$ cat src/rtl/ttl_serial_cmp_seq_pkg.sv
// Shared definitions for the nibble-serial comparator sequencer: state codes,
// cascade bundle type and the LSB cascade seed.
package ttl_serial_cmp_seq_pkg;

  localparam logic [1:0] ST_IDLE = 2'd0;
  localparam logic [1:0] ST_RUN  = 2'd1;
  localparam logic [1:0] ST_DONE = 2'd2;

  typedef struct packed {
    logic gt;
    logic eq;
    logic lt;
  } cascade_t;

  // The least significant comparator step sees "equal so far".
  localparam cascade_t CASCADE_SEED = '{gt: 1'b0, eq: 1'b1, lt: 1'b0};

  // Exactly one of the three comparator outputs may be high.
  function automatic logic is_one_hot(input cascade_t c);
    return (c.gt ^ c.eq ^ c.lt) & ~(c.gt & c.eq & c.lt);
  endfunction

endpackage

$ cat src/rtl/ttl_serial_cmp_seq_nib_mux.sv
// W-to-4 nibble selector; nibble 0 is the least significant nibble of the word.
module ttl_nib_mux #(
  parameter int NIBBLES = 4,
  parameter int IW      = 4
) (
  input  logic [4*NIBBLES-1:0] word,
  input  logic [IW-1:0]        idx,
  output logic [3:0]           nib
);

  logic [3:0] nibs [NIBBLES];

  for (genvar gi = 0; gi < NIBBLES; gi++) begin : g_split
    assign nibs[gi] = word[4*gi +: 4];
  end

  // Out-of-range indices read as zero rather than aliasing another nibble.
  always_comb begin
    nib = 4'h0;
    for (int i = 0; i < NIBBLES; i++) begin
      if (idx == IW'(i)) nib = nibs[i];
    end
  end

endmodule

$ cat src/rtl/ttl_serial_cmp_seq.sv
// Drives an external 4-bit cascadable magnitude comparator one nibble pair per
// clock, LSB first, feeding each result back as the next step's cascade input.
module ttl_serial_cmp_seq
  import ttl_serial_cmp_seq_pkg::*;
#(
  parameter int NIBBLES = 4,
  parameter int IW      = 4
) (
  input  logic                 clk,
  input  logic                 rst,
  input  logic                 start,
  input  logic [4*NIBBLES-1:0] opa,
  input  logic [4*NIBBLES-1:0] opb,
  output logic                 busy,
  output logic                 done,
  output logic                 res_gt,
  output logic                 res_eq,
  output logic                 res_lt,
  output logic                 err,
  output logic [3:0]           a_nib,
  output logic [3:0]           b_nib,
  output logic                 c_gt,
  output logic                 c_eq,
  output logic                 c_lt,
  input  logic                 cmp_gt,
  input  logic                 cmp_eq,
  input  logic                 cmp_lt
);

  localparam int W = 4 * NIBBLES;

  logic [1:0]    state_reg;
  logic [IW-1:0] idx_reg;
  logic [W-1:0]  opa_reg;
  logic [W-1:0]  opb_reg;
  cascade_t      cas_reg;
  cascade_t      res_reg;
  logic          busy_reg;
  logic          done_reg;
  logic          err_reg;

  cascade_t cmp_now;
  logic     last_step;

  assign cmp_now   = '{gt: cmp_gt, eq: cmp_eq, lt: cmp_lt};
  assign last_step = (idx_reg == IW'(NIBBLES - 1));

  always_ff @(posedge clk) begin
    if (rst) begin
      state_reg <= ST_IDLE;
      idx_reg   <= '0;
      opa_reg   <= '0;
      opb_reg   <= '0;
      cas_reg   <= CASCADE_SEED;
      res_reg   <= '0;
      busy_reg  <= 1'b0;
      done_reg  <= 1'b0;
      err_reg   <= 1'b0;
    end else begin
      done_reg <= 1'b0;
      case (state_reg)
        // DONE differs from IDLE only in name: both accept a new start at once.
        ST_IDLE, ST_DONE: begin
          if (start) begin
            opa_reg   <= opa;
            opb_reg   <= opb;
            idx_reg   <= '0;
            cas_reg   <= CASCADE_SEED;
            err_reg   <= 1'b0;
            busy_reg  <= 1'b1;
            state_reg <= ST_RUN;
          end
        end
        ST_RUN: begin
          // Raw comparator values propagate even when malformed; err just records it.
          cas_reg <= cmp_now;
          if (!is_one_hot(cmp_now)) err_reg <= 1'b1;
          if (last_step) begin
            res_reg   <= cmp_now;
            done_reg  <= 1'b1;
            busy_reg  <= 1'b0;
            idx_reg   <= '0;
            state_reg <= ST_DONE;
          end else begin
            idx_reg <= idx_reg + 1'b1;
          end
        end
        default: begin
          busy_reg  <= 1'b0;
          state_reg <= ST_IDLE;
        end
      endcase
    end
  end

  ttl_nib_mux #(.NIBBLES(NIBBLES), .IW(IW)) u_mux_a (
    .word (opa_reg),
    .idx  (idx_reg),
    .nib  (a_nib)
  );

  ttl_nib_mux #(.NIBBLES(NIBBLES), .IW(IW)) u_mux_b (
    .word (opb_reg),
    .idx  (idx_reg),
    .nib  (b_nib)
  );

  assign busy   = busy_reg;
  assign done   = done_reg;
  assign res_gt = res_reg.gt;
  assign res_eq = res_reg.eq;
  assign res_lt = res_reg.lt;
  assign err    = err_reg;
  assign c_gt   = cas_reg.gt;
  assign c_eq   = cas_reg.eq;
  assign c_lt   = cas_reg.lt;

endmodule

$ cat config.mk
export PLATFORM = ihp-sg13g2
export DESIGN_NAME = ttl_serial_cmp_seq
export DESIGN_NICKNAME = d
export VERILOG_FILES = /design/src/rtl/ttl_serial_cmp_seq_pkg.sv /design/src/rtl/ttl_serial_cmp_seq_nib_mux.sv /design/src/rtl/ttl_serial_cmp_seq.sv
export SDC_FILE = /design/constraint.sdc
export NUM_CORES = 1
export LEC_CHECK = 0
export BUFFER_PORTS_ARGS = -buffer_cell sg13g2_buf_2
export CORE_MARGIN = 20
export CORE_UTILIZATION = 52
export CTS_BUF_LIST = sg13g2_buf_8
export CTS_CLUSTER_SIZE = 5
export DETAILED_ROUTE_END_ITERATION = 7
export PLACE_DENSITY_LB_ADDON = 0.1
export SLEW_MARGIN = 30
export SYNTH_ARGS = -nofsm -noshare
export SYNTH_HDL_FRONTEND = slang
export SYNTH_SLANG_ARGS = --single-unit
$ cat constraint.sdc
create_clock -name clk -period 2.6 [get_ports clk]
set_clock_uncertainty 0.05 [all_clocks]
set_input_delay 0.13 -clock clk [delete_from_list [all_inputs] [get_ports clk]]
set_output_delay 0.13 -clock clk [all_outputs]
set_load 0.01 [all_outputs]
$ cat ihp-sg13g2_excerpts/config.mk
# Some lines of ihp-sg13g2/config.mk
# A value set with ?= is a default, which the design's own settings replace.
export DONT_USE_CELLS += \
sg13g2_lgcp_1 \
sg13g2_sighold \
sg13g2_slgcp_1 \
sg13g2_dfrbp_2
export IO_PLACER_V ?= Metal2
export IO_PLACER_H ?= Metal3
export CORE_MARGIN ?= 17.5
export PLACE_DENSITY ?= 0.65
export MIN_ROUTING_LAYER    ?= Metal2
export MAX_ROUTING_LAYER    ?= Metal5
$ cat ihp-sg13g2_excerpts/tech.lef
# Some lines of ihp-sg13g2/lef/sg13g2_tech.lef
LAYER Metal1
  TYPE ROUTING ;
  DIRECTION HORIZONTAL ;
  PITCH 0.42 ;
  WIDTH 0.16 ;
END Metal1
LAYER Metal2
  TYPE ROUTING ;
  DIRECTION VERTICAL ;
  PITCH 0.48 ;
  WIDTH 0.20 ;
END Metal2
LAYER Metal3
  TYPE ROUTING ;
  DIRECTION HORIZONTAL ;
  PITCH 0.42 ;
  WIDTH 0.20 ;
END Metal3
LAYER Metal4
  TYPE ROUTING ;
  DIRECTION VERTICAL ;
  PITCH 0.48 ;
  WIDTH 0.20 ;
END Metal4
LAYER Metal5
  TYPE ROUTING ;
  DIRECTION HORIZONTAL ;
  PITCH 0.42 ;
  WIDTH 0.20 ;
END Metal5
# Some lines of ihp-sg13g2/lef/sg13g2_stdcell.lef
SITE CoreSite
  CLASS CORE ;
  SIZE 0.48 BY 3.78 ;
END CoreSite
$ cat ihp-sg13g2_excerpts/setRC.tcl
# Some lines of ihp-sg13g2/setRC.tcl
# kohm/um and pF/um, for estimates until the routed wires are extracted.
set_layer_rc -layer Metal2 -resistance 2.53519E-03 -capacitance 1.69121E-04
set_layer_rc -layer Metal3 -resistance 1.54329E-03 -capacitance 1.82832E-04
set_layer_rc -layer Metal4 -resistance 6.31424E-04 -capacitance 1.66454E-04
set_layer_rc -layer Metal5 -resistance 6.84051E-04 -capacitance 8.57431E-05
set_wire_rc -signal -resistance 2.07259E-03 -capacitance 1.73072E-04
set_wire_rc -clock -resistance 2.48603E-03 -capacitance 1.44812E-04
$ cat ihp-sg13g2_excerpts/cells.lib
/* An excerpt, not the whole library; the values are those that the flow read. Cells: for some kinds
   of gate, the type with the most instances after synthesis of the first run. It also covers part
   of the worst setup path after layout of the first run. Delay tables are given for some arcs of
   that path, cut to the rows and columns near its slews and loads. Where several tables fit an
   arc's edges, the slowest sets its delay; tables that set no delay on this path are left out.
   Other cells, attributes and tables are omitted. */
/* ihp-sg13g2/lib/sg13g2_stdcell_typ_1p20V_25C.lib */
library (sg13g2_stdcell_typ_1p20V_25C) {
  delay_model : table_lookup;
  capacitive_load_unit (1,pf);
  leakage_power_unit : "1pW";
  time_unit : "1ns";
  voltage_unit : "1V";
  nom_temperature : 25;
  nom_voltage : 1.2;
  operating_conditions (sg13g2_stdcell_typ_1p20V_25C) {
    process : 1;
    temperature : 25;
    voltage : 1.2;
  }
  lu_table_template (TIMING_DELAY_7x7ds1) {
    variable_1 : input_net_transition;
    variable_2 : total_output_net_capacitance;
  }
  cell (sg13g2_a21oi_1) {
    area : 9.072;
    cell_leakage_power : 114.477;
    pin (Y) {
      direction : "output";
      function : "!((A1*A2)+B1)";
      max_capacitance : 0.3;
    }
    pin (A1) {
      direction : "input";
      capacitance : 0.00301392;
      rise_capacitance : 0.00298592;
      fall_capacitance : 0.00304192;
    }
    pin (A2) {
      direction : "input";
      capacitance : 0.00304949;
      rise_capacitance : 0.00309582;
      fall_capacitance : 0.00300316;
    }
    pin (B1) {
      direction : "input";
      capacitance : 0.00287829;
      rise_capacitance : 0.0029488;
      fall_capacitance : 0.00280779;
    }
  }
  cell (sg13g2_and2_1) {
    area : 9.072;
    pin (X) {
      direction : "output";
      function : "(A*B)";
      max_capacitance : 0.3;
      timing () {
        related_pin : "B";
        timing_sense : positive_unate;
        timing_type : combinational;
        cell_fall (TIMING_DELAY_7x7ds1) {
          index_1 ("0.0186, 0.0966");
          index_2 ("0.001, 0.0234");
          values ( \
            "0.0614448, 0.117965", \
            "0.0973659, 0.155017" \
          );
        }
      }
    }
    pin (A) {
      direction : "input";
      capacitance : 0.00254256;
      rise_capacitance : 0.00254437;
      fall_capacitance : 0.00254074;
    }
    pin (B) {
      direction : "input";
      capacitance : 0.00253612;
      rise_capacitance : 0.0025895;
      fall_capacitance : 0.00248274;
    }
  }
  cell (sg13g2_buf_1) {
    area : 7.2576;
    pin (X) {
      direction : "output";
      function : "A";
      max_capacitance : 0.3;
      timing () {
        related_pin : "A";
        timing_sense : positive_unate;
        timing_type : combinational;
        cell_rise (TIMING_DELAY_7x7ds1) {
          index_1 ("0.0966, 0.174, 0.3294, 0.6408");
          index_2 ("0.039, 0.0648, 0.108");
          values ( \
            "0.192875, 0.26469, 0.385024", \
            "0.214343, 0.286279, 0.406452", \
            "0.246186, 0.317797, 0.437829", \
            "0.292117, 0.363637, 0.483223" \
          );
        }
      }
    }
    pin (A) {
      direction : "input";
      capacitance : 0.00226339;
      rise_capacitance : 0.00229273;
      fall_capacitance : 0.00223405;
    }
  }
  cell (sg13g2_buf_2) {
    area : 9.072;
    pin (X) {
      direction : "output";
      function : "A";
      max_capacitance : 0.6;
      timing () {
        related_pin : "A";
        timing_sense : positive_unate;
        timing_type : combinational;
        cell_fall (TIMING_DELAY_7x7ds1) {
          index_1 ("0.0186, 0.0966");
          index_2 ("0.001, 0.0468, 0.078");
          values ( \
            "0.0610477, 0.122568, 0.157706", \
            "0.0973287, 0.160149, 0.195372" \
          );
        }
      }
    }
    pin (A) {
      direction : "input";
      capacitance : 0.00261926;
      rise_capacitance : 0.002663;
      fall_capacitance : 0.00257552;
    }
  }
  cell (sg13g2_dfrbpq_1) {
    area : 48.9888;
    cell_leakage_power : 510.516;
    pin (Q) {
      direction : "output";
      function : "IQ";
      max_capacitance : 0.3;
      timing () {
        related_pin : "CLK";
        timing_sense : non_unate;
        timing_type : rising_edge;
        cell_rise (TIMING_DELAY_7x7ds1) {
          index_1 ("0.0186, 0.0966");
          index_2 ("0.039, 0.0648");
          values ( \
            "0.264872, 0.336742", \
            "0.303134, 0.374646" \
          );
        }
      }
    }
    pin (CLK) {
      direction : "input";
      capacitance : 0.00276968;
      rise_capacitance : 0.00296935;
      fall_capacitance : 0.00253673;
    }
    pin (D) {
      direction : "input";
      capacitance : 0.00141962;
      rise_capacitance : 0.00140953;
      fall_capacitance : 0.00142972;
    }
    pin (RESET_B) {
      direction : "input";
      capacitance : 0.00508666;
      rise_capacitance : 0.00509659;
      fall_capacitance : 0.00507838;
    }
    ff (IQ,IQN) {
      clear : "RESET_B'";
      clocked_on : "CLK";
      next_state : "D";
    }
  }
  cell (sg13g2_mux4_1) {
    area : 38.1024;
    pin (X) {
      direction : "output";
      function : "(A0*(!S0*!S1))+(A1*(S0*!S1))+(A2*(!S0*S1))+(A3*(S0*S1))";
      max_capacitance : 0.3;
      timing () {
        related_pin : "S0";
        timing_sense : negative_unate;
        timing_type : combinational;
        when : "(A2 * !A3 * S1)";
        cell_fall (TIMING_DELAY_7x7ds1) {
          index_1 ("0.0966, 0.174, 0.3294");
          index_2 ("0.001, 0.0234");
          values ( \
            "0.234428, 0.315231", \
            "0.259685, 0.3404", \
            "0.296848, 0.377372" \
          );
        }
      }
    }
    pin (A0) {
      direction : "input";
      capacitance : 0.0027824;
      rise_capacitance : 0.00282588;
      fall_capacitance : 0.00273892;
    }
    pin (A1) {
      direction : "input";
      capacitance : 0.00275974;
      rise_capacitance : 0.00280055;
      fall_capacitance : 0.00271894;
    }
    pin (A2) {
      direction : "input";
      capacitance : 0.00278105;
      rise_capacitance : 0.0028228;
      fall_capacitance : 0.0027393;
    }
    pin (A3) {
      direction : "input";
      capacitance : 0.00284281;
      rise_capacitance : 0.00288339;
      fall_capacitance : 0.00280222;
    }
    pin (S0) {
      direction : "input";
      capacitance : 0.00824878;
      rise_capacitance : 0.00983066;
      fall_capacitance : 0.0066669;
    }
    pin (S1) {
      direction : "input";
      capacitance : 0.00501805;
      rise_capacitance : 0.0050733;
      fall_capacitance : 0.0049628;
    }
  }
  cell (sg13g2_nand2_1) {
    area : 7.2576;
    cell_leakage_power : 81.2456;
    pin (Y) {
      direction : "output";
      function : "!(A*B)";
      max_capacitance : 0.3;
    }
    pin (A) {
      direction : "input";
      capacitance : 0.00288593;
      rise_capacitance : 0.00292764;
      fall_capacitance : 0.00284422;
    }
    pin (B) {
      direction : "input";
      capacitance : 0.00297812;
      rise_capacitance : 0.00309603;
      fall_capacitance : 0.0028602;
    }
  }
}
## Word-level counts from Yosys, hierarchy flattened

Index checks and enable logic that the tools add are counted.

- Register bits: 47
- Input bits: 38
- Output and inout bits: 17

- Add/subtract/negate cells: 1
- Equality and inequality tests: 8
- Mux-type cells: 23
- Bitwise logic cells: 7
- Reduce and logical (&&, ||, !) cells: 10

Operators by type and width:

| kind | number |
|---|---|
| 2-to-1 mux 4 bit | 10 |
| == test 4 x 2 -> 1 bit, second input constant | 2 |
| one-hot mux 4 bit (2 select lines) | 1 |
| AND reduction 2 bit | 4 |
| != test 2 bit, second input constant | 3 |
| one-hot mux 3 bit (2 select lines) | 1 |
| 2-to-1 mux 1 bit | 5 |
| adder 4 x 1 -> 4 bit, second input constant | 1 |
| == test 4 x 1 -> 1 bit, second input constant | 1 |
| zero test 4 bit | 1 |
| 2-to-1 mux 2 bit | 2 |
| one-hot mux 1 bit (2 select lines) | 2 |
| one-hot mux 2 bit (2 select lines) | 1 |
| OR reduction 2 bit | 2 |
| bitwise AND 1 bit | 3 |
| 2-to-1 mux 3 bit | 1 |
| AND reduction 3 bit | 1 |
| == test 2 x 1 -> 1 bit, second input constant | 1 |
| == test 2 bit, second input constant | 1 |
| zero test 2 bit | 1 |
| NOT 1 bit | 2 |
| nonzero test 2 bit | 1 |
| bitwise XOR 1 bit | 2 |

## Logic depth before layout (Yosys ltp)

Gate-level depths: netlist of the first run.

- Depth after elaboration: 6
- Depth in mapped cells: 5

## Cells and area by module

From an unflattened synthesis of the first run, not the netlist that was laid out.

- Cell total of the unflattened synthesis: 232
- Area, all modules: 4,191.3 um2

Modules (own cells, without submodules):

| module | times used | cells an instance | area an instance (um2) |
|---|---|---|---|
| ttl_serial_cmp_seq | 1 | 214 | 3,799.4 |
| ttl_nib_mux | 2 | 9 | 196.0 |

## Least setup slack after synthesis of the first run

Ideal clock, no wire load.

- Path type: register -> register
- Start point: register busy (netlist name)
- End point: register res_reg, in the netlist res_eq
- Setup time: 0.122 ns
- Arrival time: 0.705 ns
- Path slack: 1.723 ns
- Stages on the path, launching flop included: 5
- Path buffers: 1
- Period minus slack after synthesis: 0.877 ns
- Cell sequence: dfrbpq_1 -> nand2b_1 -> buf_4 -> nor3_2 -> mux2_1

RTL lines:

| item | line | text |
|---|---|---|
| to (signal assigned) | ttl_serial_cmp_seq.sv:79 | `res_reg <= cmp_now;` |
| to (decl) | ttl_serial_cmp_seq.sv:37 | `cascade_t res_reg;` |

## Final worst setup path of the first run

- Start point: register idx_reg[0]
- End point: output b_nib[3]

- Cells in the longest elaborated chain, start to end: 5

RTL lines:

| item | line | text |
|---|---|---|
| from (decl) | ttl_serial_cmp_seq.sv:33 | `logic [IW-1:0] idx_reg;` |
| from (signal assigned) | ttl_serial_cmp_seq.sv:85 | `idx_reg <= idx_reg + 1'b1;` |
| zero test 4 bit | ttl_serial_cmp_seq_nib_mux.sv:21 | `if (idx == IW'(i)) nib = nibs[i];` |
| 2-to-1 mux 4 bit (3 in series) | ttl_serial_cmp_seq_nib_mux.sv:21 |  |
| 2-to-1 mux 4 bit (*) | ttl_serial_cmp_seq_nib_mux.sv:21 |  |
| to (decl) | ttl_serial_cmp_seq.sv:21 | `output logic [3:0] b_nib,` |

Mark *: on every way between the ends. The rest lies on a longest branch, timed or not.

## Use of the excerpt's cells after synthesis of the first run

Instances and area:

| cell | number | total area (um2) |
|---|---|---|
| nand2_1 | 68 | 493.5 |
| dfrbpq_1 | 46 | 2,253.5 |
| a21oi_1 | 38 | 344.7 |
| mux4_1 | 8 | 304.8 |
| and2_1 | 8 | 72.6 |
| buf_2 | 6 | 54.4 |
| buf_1 | 5 | 36.3 |
| other types (21) | 56 | 665.9 |
| total | 235 | 4,225.7 |

## Slew, load and delay along the final worst setup path of the first run

Loads are pin plus wire capacitance. Wire resistance can move a delay away from a plain table lookup.

- Path type: register -> output
- Clock arrival at the launching flip-flop: 0.1694 ns

Arc by arc:

| cell | timing arc | edges | input wire delay (ns) | input slew (ns) | fanout | load (pF) | cell delay (ns) | arrival at the output (ns) |
|---|---|---|---|---|---|---|---|---|
| dfrbpq_1 | CLK to Q | rise to rise | 0.0000 | 0.0290 | 8 | 0.0448 | 0.2856 | 0.4551 |
| buf_1 | A to X | rise to rise | 0.0007 | 0.1863 | 4 | 0.0529 | 0.2552 | 0.7110 |
| mux4_1 | S0 to X | rise to fall | 0.0006 | 0.2202 | 1 | 0.0037 | 0.2804 | 0.9920 |
| and2_1 | B to X | fall to fall | 0.0000 | 0.0429 | 1 | 0.0051 | 0.0830 | 1.0751 |
| buf_2 | A to X | fall to fall | 0.0000 | 0.0291 | 1 | 0.0126 | 0.0814 | 1.1565 |

- Arrival time: 1.1567 ns
- Data required time: 2.4200 ns
- Path slack: 1.2633 ns

==> results.md, run 1 <==
- Status: finished, final reports clean
- Synth area leader: dfrbpq_1
- P&R area growth vs syn: 22.20%
- Hold path endpoint: opa_reg[6]$_SDFFE_PP0P_
- Slew headroom: slightly below 90%
- Fmax: 748.1 MHz
- Grt ovf: 0
- Multi-input gate area: between 0.0015 and 0.002 mm2
- Setup TNS: 0 ns
- Reg-to-reg critical path startpoint: busy$_SDFFE_PP0P_
- DR vias/cell: between 5 and 6
- Die Wd: around 130 um
- Max-slew violation count: 0
- Reg2Reg Setup Slack: around 1.4 ns
- Post-layout instance area: 0.005164 mm2
- Largest net degree at the start of global routing: 9
- HP Class: input port to register
- Initial antenna violation count: 0
- VDD IR max: between 3 and 4 mV
- Final setup viols: 0
- IO buf count: 54
- Crit-path cells: buf_1 > mux4_1 > and2_1 > buf_2
- Most frequent cells in the layout: nand2_1, buf_2, dfrbpq_1, tiehi, a21oi_1
- GRT Resource Usage Total: under 10%
- Clock Tree Buf Depth: 2
- Crit path from: idx_reg[0]$_SDFFE_PP0P_
- Worst slew pin tran: approximately 0.32 ns
- Slowest CP cell: dfrbpq_1
- CP arrival: 1.16 ns
- Row cnt: 23
- Critical Path Fanout Max: 8
- Hold_sp: opa[6]
- Largest stage delay on the critical path: just under 0.3 ns
- Tcrit/Tclk final: 51.41%
- Seq/Total Area, Yosys: roughly 53%
- Post-DRT Antenna Nets: 0
- Commonest non-fill, non-tap cell in the layout: nand2_1
- FILL cells: 400
- Top post-synthesis cells by area: dfrbpq_1, nand2_1, a21oi_1
- WP buf/inv: 2
- Post-CTS resize count: 0
- Syn Area/Cell: 17.98 um2
- #FFs+latches synth: between 40 and 50
- Drt wl/cell: 21.41 um
- Hold_buf cts: 0
- Pre-Repair DR Iteration Count: 4
- Core box area: about 0.0078 mm2
- Die ar.: 0.01694 mm2
- Pre-CTS WS: roughly 1.3 ns
- Critical path's top delay family: buffers and inverters
- Post CTS Setup Buffer Count: 0
- DP Wirelength: roughly 6000 um
- Via count: between 1,500 and 2,000
- DIE HEIGHT: about 130 um
- Pwr dens: slightly above 300 mW/mm2
- Reg clk slew, reported paths: approximately 0.030 ns
- Initial Util: a little over half
- Critical path class: register to output port
- Clock period minus final worst setup slack: 1.337 ns
- Hold depth: 3
- Startpoint Class: register
- H-tree depth: 3
- Share of layout cells above drive strength 1: roughly 19%
- Worst skew pair latency: between 0.15 and 0.2 ns
- CTS Sinks: between 40 and 50
- Seq. cell area: 0.002253 mm2
- Number of DRC markers in iteration 0: 70
- Worst EP required: between 2 and 2.5 ns
- CTS tree: done
- Setup ws final: about 1.3 ns
- Residual DRC: 0
- Vias in the first global route: between 1,500 and 2,000
- Num CTS Buffers: 9
- Final hold slack: roughly 0.08 ns
- Cells after Synth: about 240
- Root Driver: buf_8
- Max-fanout violation count: 0
- First-pass GRT wire length: about 12,000 um
- Post-Syn Area: between 0.004 and 0.005 mm2
- Reg2reg end: opa_reg[14]$_SDFFE_PP0P_
- Top-area cell type share of the netlist area: around 53%
- Inserted Diodes: 0
- Synth warn: 1
- Max_cap viols: 0
- Hold Fails Final Rpt: 0
- Top Ports: 55
- P_leak: approximately 190 nW
- Area of placed instances: between 0.004 and 0.005 mm2
- Cell variety after synth: 28
- Layout Nets: 385
- Endpoint class of the critical path: output port
- RSZ-0062 raised after global routing: no
- TAP cells: 0
- Gpl congestion: between 0.5 and 0.6
- Path depth of the worst reg2reg path: 5
- Final WL: 7430 um
how the worst max path moves through the flow:
stage	endpoint	slack, ns	depth (start not counted)
floorplan	res_eq$_SDFFE_PP0P_	1.72	4
global placement	opa_reg[13]$_SDFFE_PP0P_	1.35	6
detailed placement	opa_reg[1]$_SDFFE_PP0P_	1.35	6
CTS	b_nib[3]	1.24	4
global route	b_nib[3]	1.19	4
finish	b_nib[3]	1.26	4
where the power goes:
| part | internal [W] | total, W | switching (W) |
|---|---|---|---|
| Combinational | 0.0000685 | 0.000138 | 0.0000692 |
| Sequential | 0.000999 | 0.00101 | 0.0000137 |
| Clock | 0.000256 | 0.000427 | 0.000170 |
| Total | 0.00132 | 0.00158 | 0.000253 |
synthesized netlist by cell type:
library cell / instances
mux4_1: 8
buf_8: 6
nor2_2: 1
dfrbpq_1: 46
nand2b_1: 4
or2_1: 1
nor3_1: 2
a21o_1: 1
nand3_1: 5
nor2_1: 6
buf_2: 6
and3_1: 1
xor2_1: 1
nor2b_2: 1
buf_4: 1
o21ai_1: 4
inv_1: 2
and2_1: 8
mux2_1: 6
a21oi_1: 38
buf_1: 5
nor4_1: 1
nor3_2: 1
nand2_2: 1
nor2b_1: 9
tiehi: 1
nand2_1: 68
nand4_1: 1
metrics by stage:
step / instances / total power (W) / utilization, %
6_report: 347 / 0.001577 / 66.17
5_1_grt: 347 / 0.001631 / 66.17
4_1_cts: 347 / 0.001590 / 66.17
3_5_place_dp: 336 / 0.001159 / 63.31
3_3_place_gp: 336 / 0.001157 / 63.31
2_1_floorplan: 280 / 0.001120 / -
layer usage:
metal   global-route usage, %  wire, um  vias up
Metal3                  9.415      3162       19
Metal2                  16.75      4188      786
Metal1                      -         -     1014
Metal5                      0         0        -
Metal4                      0        79        0
area by class of cell:
| cell class | instances | area share, % |
|---|---|---|
| Clock buffer | 9 | 4.111 |
| Clock inverter | 2 | 0.2108 |
| Inverter | 2 | 0.2108 |
| Multi-Input combinational cell | 168 | 33.06 |
| Sequential cell | 46 | 43.64 |
| Tie cell | 46 | 6.465 |
| Timing Repair Buffer | 74 | 12.30 |
cells by family (layout without fill, tap and decap cells):
logic type,Yosys count,count (layout),share of synthesized area (%)
xor gates and xnor gates,1,1,0.3435
and+or+nand+nor,110,110,20.95
other,1,46,0.1717
DFF,46,46,53.33
AOI/OAI and AO/OA,43,43,9.317
buffers and inverters,20,87,6.097
muxes,14,14,9.790
worst min-delay path: stages:
cell,delay [ns]
buf_2,0.06
nand2_1,0.03
a21oi_1,0.05
No activity file was read; power rests on OpenSTA's default activity.
==> inputs of run 2 (changes only) <==
--- a/config.mk
+++ b/config.mk
@@ -7,7 +7,7 @@
 export LEC_CHECK = 0
 export BUFFER_PORTS_ARGS = -buffer_cell sg13g2_buf_2
 export CORE_MARGIN = 20
-export CORE_UTILIZATION = 52
+export CORE_UTILIZATION = 50
 export CTS_BUF_LIST = sg13g2_buf_8
 export CTS_CLUSTER_SIZE = 5
 export DETAILED_ROUTE_END_ITERATION = 7
==> constraint.sdc (replaced) <==
create_clock -name clk -period 1.2 [get_ports clk]
set_clock_uncertainty 0.05 [all_clocks]
set_input_delay 0.06 -clock clk [delete_from_list [all_inputs] [get_ports clk]]
set_output_delay 0.06 -clock clk [all_outputs]
set_load 0.01 [all_outputs]
==> run 2 against run 1 <==
Wire length is 0.98% higher; global-route usage down 0.099 points; register-to-register slack lost 1.2 ns; worst hold slack got worse by 0.071 ns; sequential share of layout area is 0.58 points lower; critical path depth stayed put; combinational power is 130% higher; via count fell by 0.60%; utilization shrank 0.52 points; highest routed layer unchanged; setup slack lost 1.2 ns; die area up 2.8%; first-iteration DRC count rose by 31%.
==> results.md, run 2 (same netlist as run 1, synthesis figures left out) <==
- Status: finished, final reports clean (unchanged)
- Die ar.: 0.01741 mm2 (was 0.01694 mm2)
- Worst EP required: 1.09 ns (was 2.42 ns)
- Pre-Repair DR Iteration Count: 4 (unchanged)
- Crit-path cells: buf_1 > mux4_1 > and2_1 > buf_2 (unchanged)
- Layout Nets: 391 (was 385)
- Gpl congestion: 0.5076 (was 0.5118)
- Vias in the first global route: 1,895 (was 1,971)
- Hold depth: 3 (unchanged)
- RSZ-0062 raised after global routing: no (unchanged)
- Worst skew pair latency: 0.17 ns (about the same)
- Number of DRC markers in iteration 0: 92 (was 70)
- Via count: 1,808 (was 1,819)
- Final hold slack: 0.009438 ns (was 0.08009 ns)
- Largest net degree at the start of global routing: 9 (unchanged)
- Largest stage delay on the critical path: 0.28 ns (was 0.29 ns)
- Hold path endpoint: opa_reg[0]$_SDFFE_PP0P_ (was opa_reg[6]$_SDFFE_PP0P_)
- Inserted Diodes: 0 (unchanged)
- Commonest non-fill, non-tap cell in the layout: nand2_1 (unchanged)
- Num CTS Buffers: 9 (unchanged)
- Initial antenna violation count: 0 (unchanged)
- Fmax: 881.5 MHz
- Hold Fails Final Rpt: 0 (unchanged)
- Top Ports: 55 (unchanged)
- Max-fanout violation count: 0 (unchanged)
- H-tree depth: 3 (unchanged)
- TAP cells: 0 (unchanged)
- DP Wirelength: 6110 um (was 5965 um)
- Clock Tree Buf Depth: 2 (unchanged)
- Reg clk slew, reported paths: 0.03 ns (about the same)
- Critical path class: register to output port (unchanged)
- Drt wl/cell: 21.25 um (was 21.41 um)
- GRT Resource Usage Total: 6.197% (was 6.296%)
- Critical Path Fanout Max: 5 (was 8)
- WP buf/inv: 2 (unchanged)
- Reg-to-reg critical path startpoint: busy$_SDFFE_PP0P_ (unchanged)
- Row cnt: 23 (unchanged)
- Most frequent cells in the layout: nand2_1, buf_2, dfrbpq_1, tiehi, a21oi_1 (unchanged)
- VDD IR max: 7.149 mV (was 3.011 mV)
- Path depth of the worst reg2reg path: 5 (unchanged)
- Die Wd: 131.9 um (was 130.1 um)
- Reg2reg end: opb_reg[5]$_SDFFE_PP0P_ (was opa_reg[14]$_SDFFE_PP0P_)
- Residual DRC: 0 (unchanged)
- Root Driver: buf_8 (unchanged)
- CTS Sinks: 46 (unchanged)
- DR vias/cell: 5.122 (was 5.242)
- CTS tree: done (unchanged)
- Slew headroom: 91.59% (was 87.22%)
- Final WL: 7503 um (was 7430 um)
- Slowest CP cell: mux4_1 (was dfrbpq_1)
- P&R area growth vs syn: 23.83% (was 22.20%)
- First-pass GRT wire length: 11,870 um (was 12,110 um)
- Post-DRT Antenna Nets: 0 (unchanged)
- Max-slew violation count: 0 (unchanged)
- Hold_sp: opa[0] (was opa[6])
- Tcrit/Tclk final: around 95%
- Reg2Reg Setup Slack: 0.17 ns (was 1.35 ns)
- CP arrival: 1.02 ns (was 1.16 ns)
- Grt ovf: 0 (unchanged)
- Initial Util: 53.02% (was 54.15%)
- HP Class: input port to register (unchanged)
- Critical path's top delay family: buffers and inverters (unchanged)
- Clock period minus final worst setup slack: roughly 1.1 ns
- P_leak: 196.6 nW (was 189.5 nW)
- Worst slew pin tran: 0.2110 ns (was 0.3205 ns)
- Pwr dens: 654.0 mW/mm2 (was 305.4 mW/mm2)
- IO buf count: 54 (unchanged)
- Final setup viols: 0 (unchanged)
- Core box area: 0.007971 mm2 (was 0.007804 mm2)
- Max_cap viols: 0 (unchanged)
- Share of layout cells above drive strength 1: 20.68% (was 19.31%)
- Startpoint Class: register (unchanged)
- DIE HEIGHT: 131.9 um (was 130.1 um)
- Setup TNS: 0 ns (unchanged)
- Endpoint class of the critical path: output port (unchanged)
run 2: cell count changes in the layout (fill, tap and decap cells not counted):
| cell | change |
|---|---|
| buf_1 | -1 |
| dlygate4sd3_1 | +1 |
| buf_2 | +5 |
| buf_4 | +1 |
run 2: power by group:
| group | total [W] | internal (W) | switching (W) |
|---|---|---|---|
| Clock | 0.000916 | 0.000555 | 0.000361 |
| Combinational | 0.000313 | 0.000157 | 0.000156 |
| Sequential | 0.00219 | 0.00216 | 0.0000276 |
run 2: how the worst max path moves through the flow:
stage,start,to,slack (ns),depth (start not counted)
finish,idx_reg[0]$_SDFFE_PP0P_,b_nib[0],0.07,4
global route,idx_reg[0]$_SDFFE_PP0P_,b_nib[0],0.01,4
CTS,idx_reg[1]$_SDFFE_PP0P_,a_nib[1],0.04,4
detailed placement,busy$_SDFFE_PP0P_,opb_reg[5]$_SDFFE_PP0P_,0.17,5
global placement,busy$_SDFFE_PP0P_,opa_reg[13]$_SDFFE_PP0P_,0.19,5
floorplan,busy$_SDFFE_PP0P_,res_eq$_SDFFE_PP0P_,0.32,4
run 2: worst register-to-register path, stage delays in order, from the launching register on:
cell and delay [ns]:
dfrbpq_1 0.21, nor2b_1 0.12, buf_1 0.15, buf_1 0.19, nand2_1 0.09, a21oi_1 0.08
run 2: cell type report:
cell class	instances	area, um2
fillers	406	2738
tie cells	46	333.8
repair buffers	80	704.0
clock buffers	9	212.3
flip-flops and latches	46	2253
multi-input cells	168	1707
inverters	2	10.89
clock inverters	2	10.89
run 2: repair_timing:
action | 4_1_cts | 5_1_grt
endpoints found under the setup margin | 0 | 4
hold buffers | 1 | 0
gates resized for setup | 0 | 1
setup buffers | 0 | 0
endpoints found under the hold margin | 1 | 0
run 2: metrics by stage:
stage	cells	total power (W)	cell area, um2	setup WS (ns)	utilization, %
floorplan	280	0.002427	4552	0.3231	-
global placement	341	0.002514	4991	0.1885	62.62
detailed placement	341	0.002521	4991	0.1662	62.62
CTS	353	0.003454	5231	0.03549	65.63
global route	353	0.003543	5233	0.01069	65.65
finish	353	0.003422	5233	0.06557	65.65
run 2: metal layers:
layer | wire length [um] | share of wire, % | track usage (%) | vias to the layer above
Metal3 | 3137 | 42 | 9.359 | 25
Metal1 | - | - | - | 1019
Metal4 | 96 | 1.3 | 0 | 0
Metal2 | 4270 | 57 | 16.31 | 764
Metal5 | 0 | 0 | 0 | -
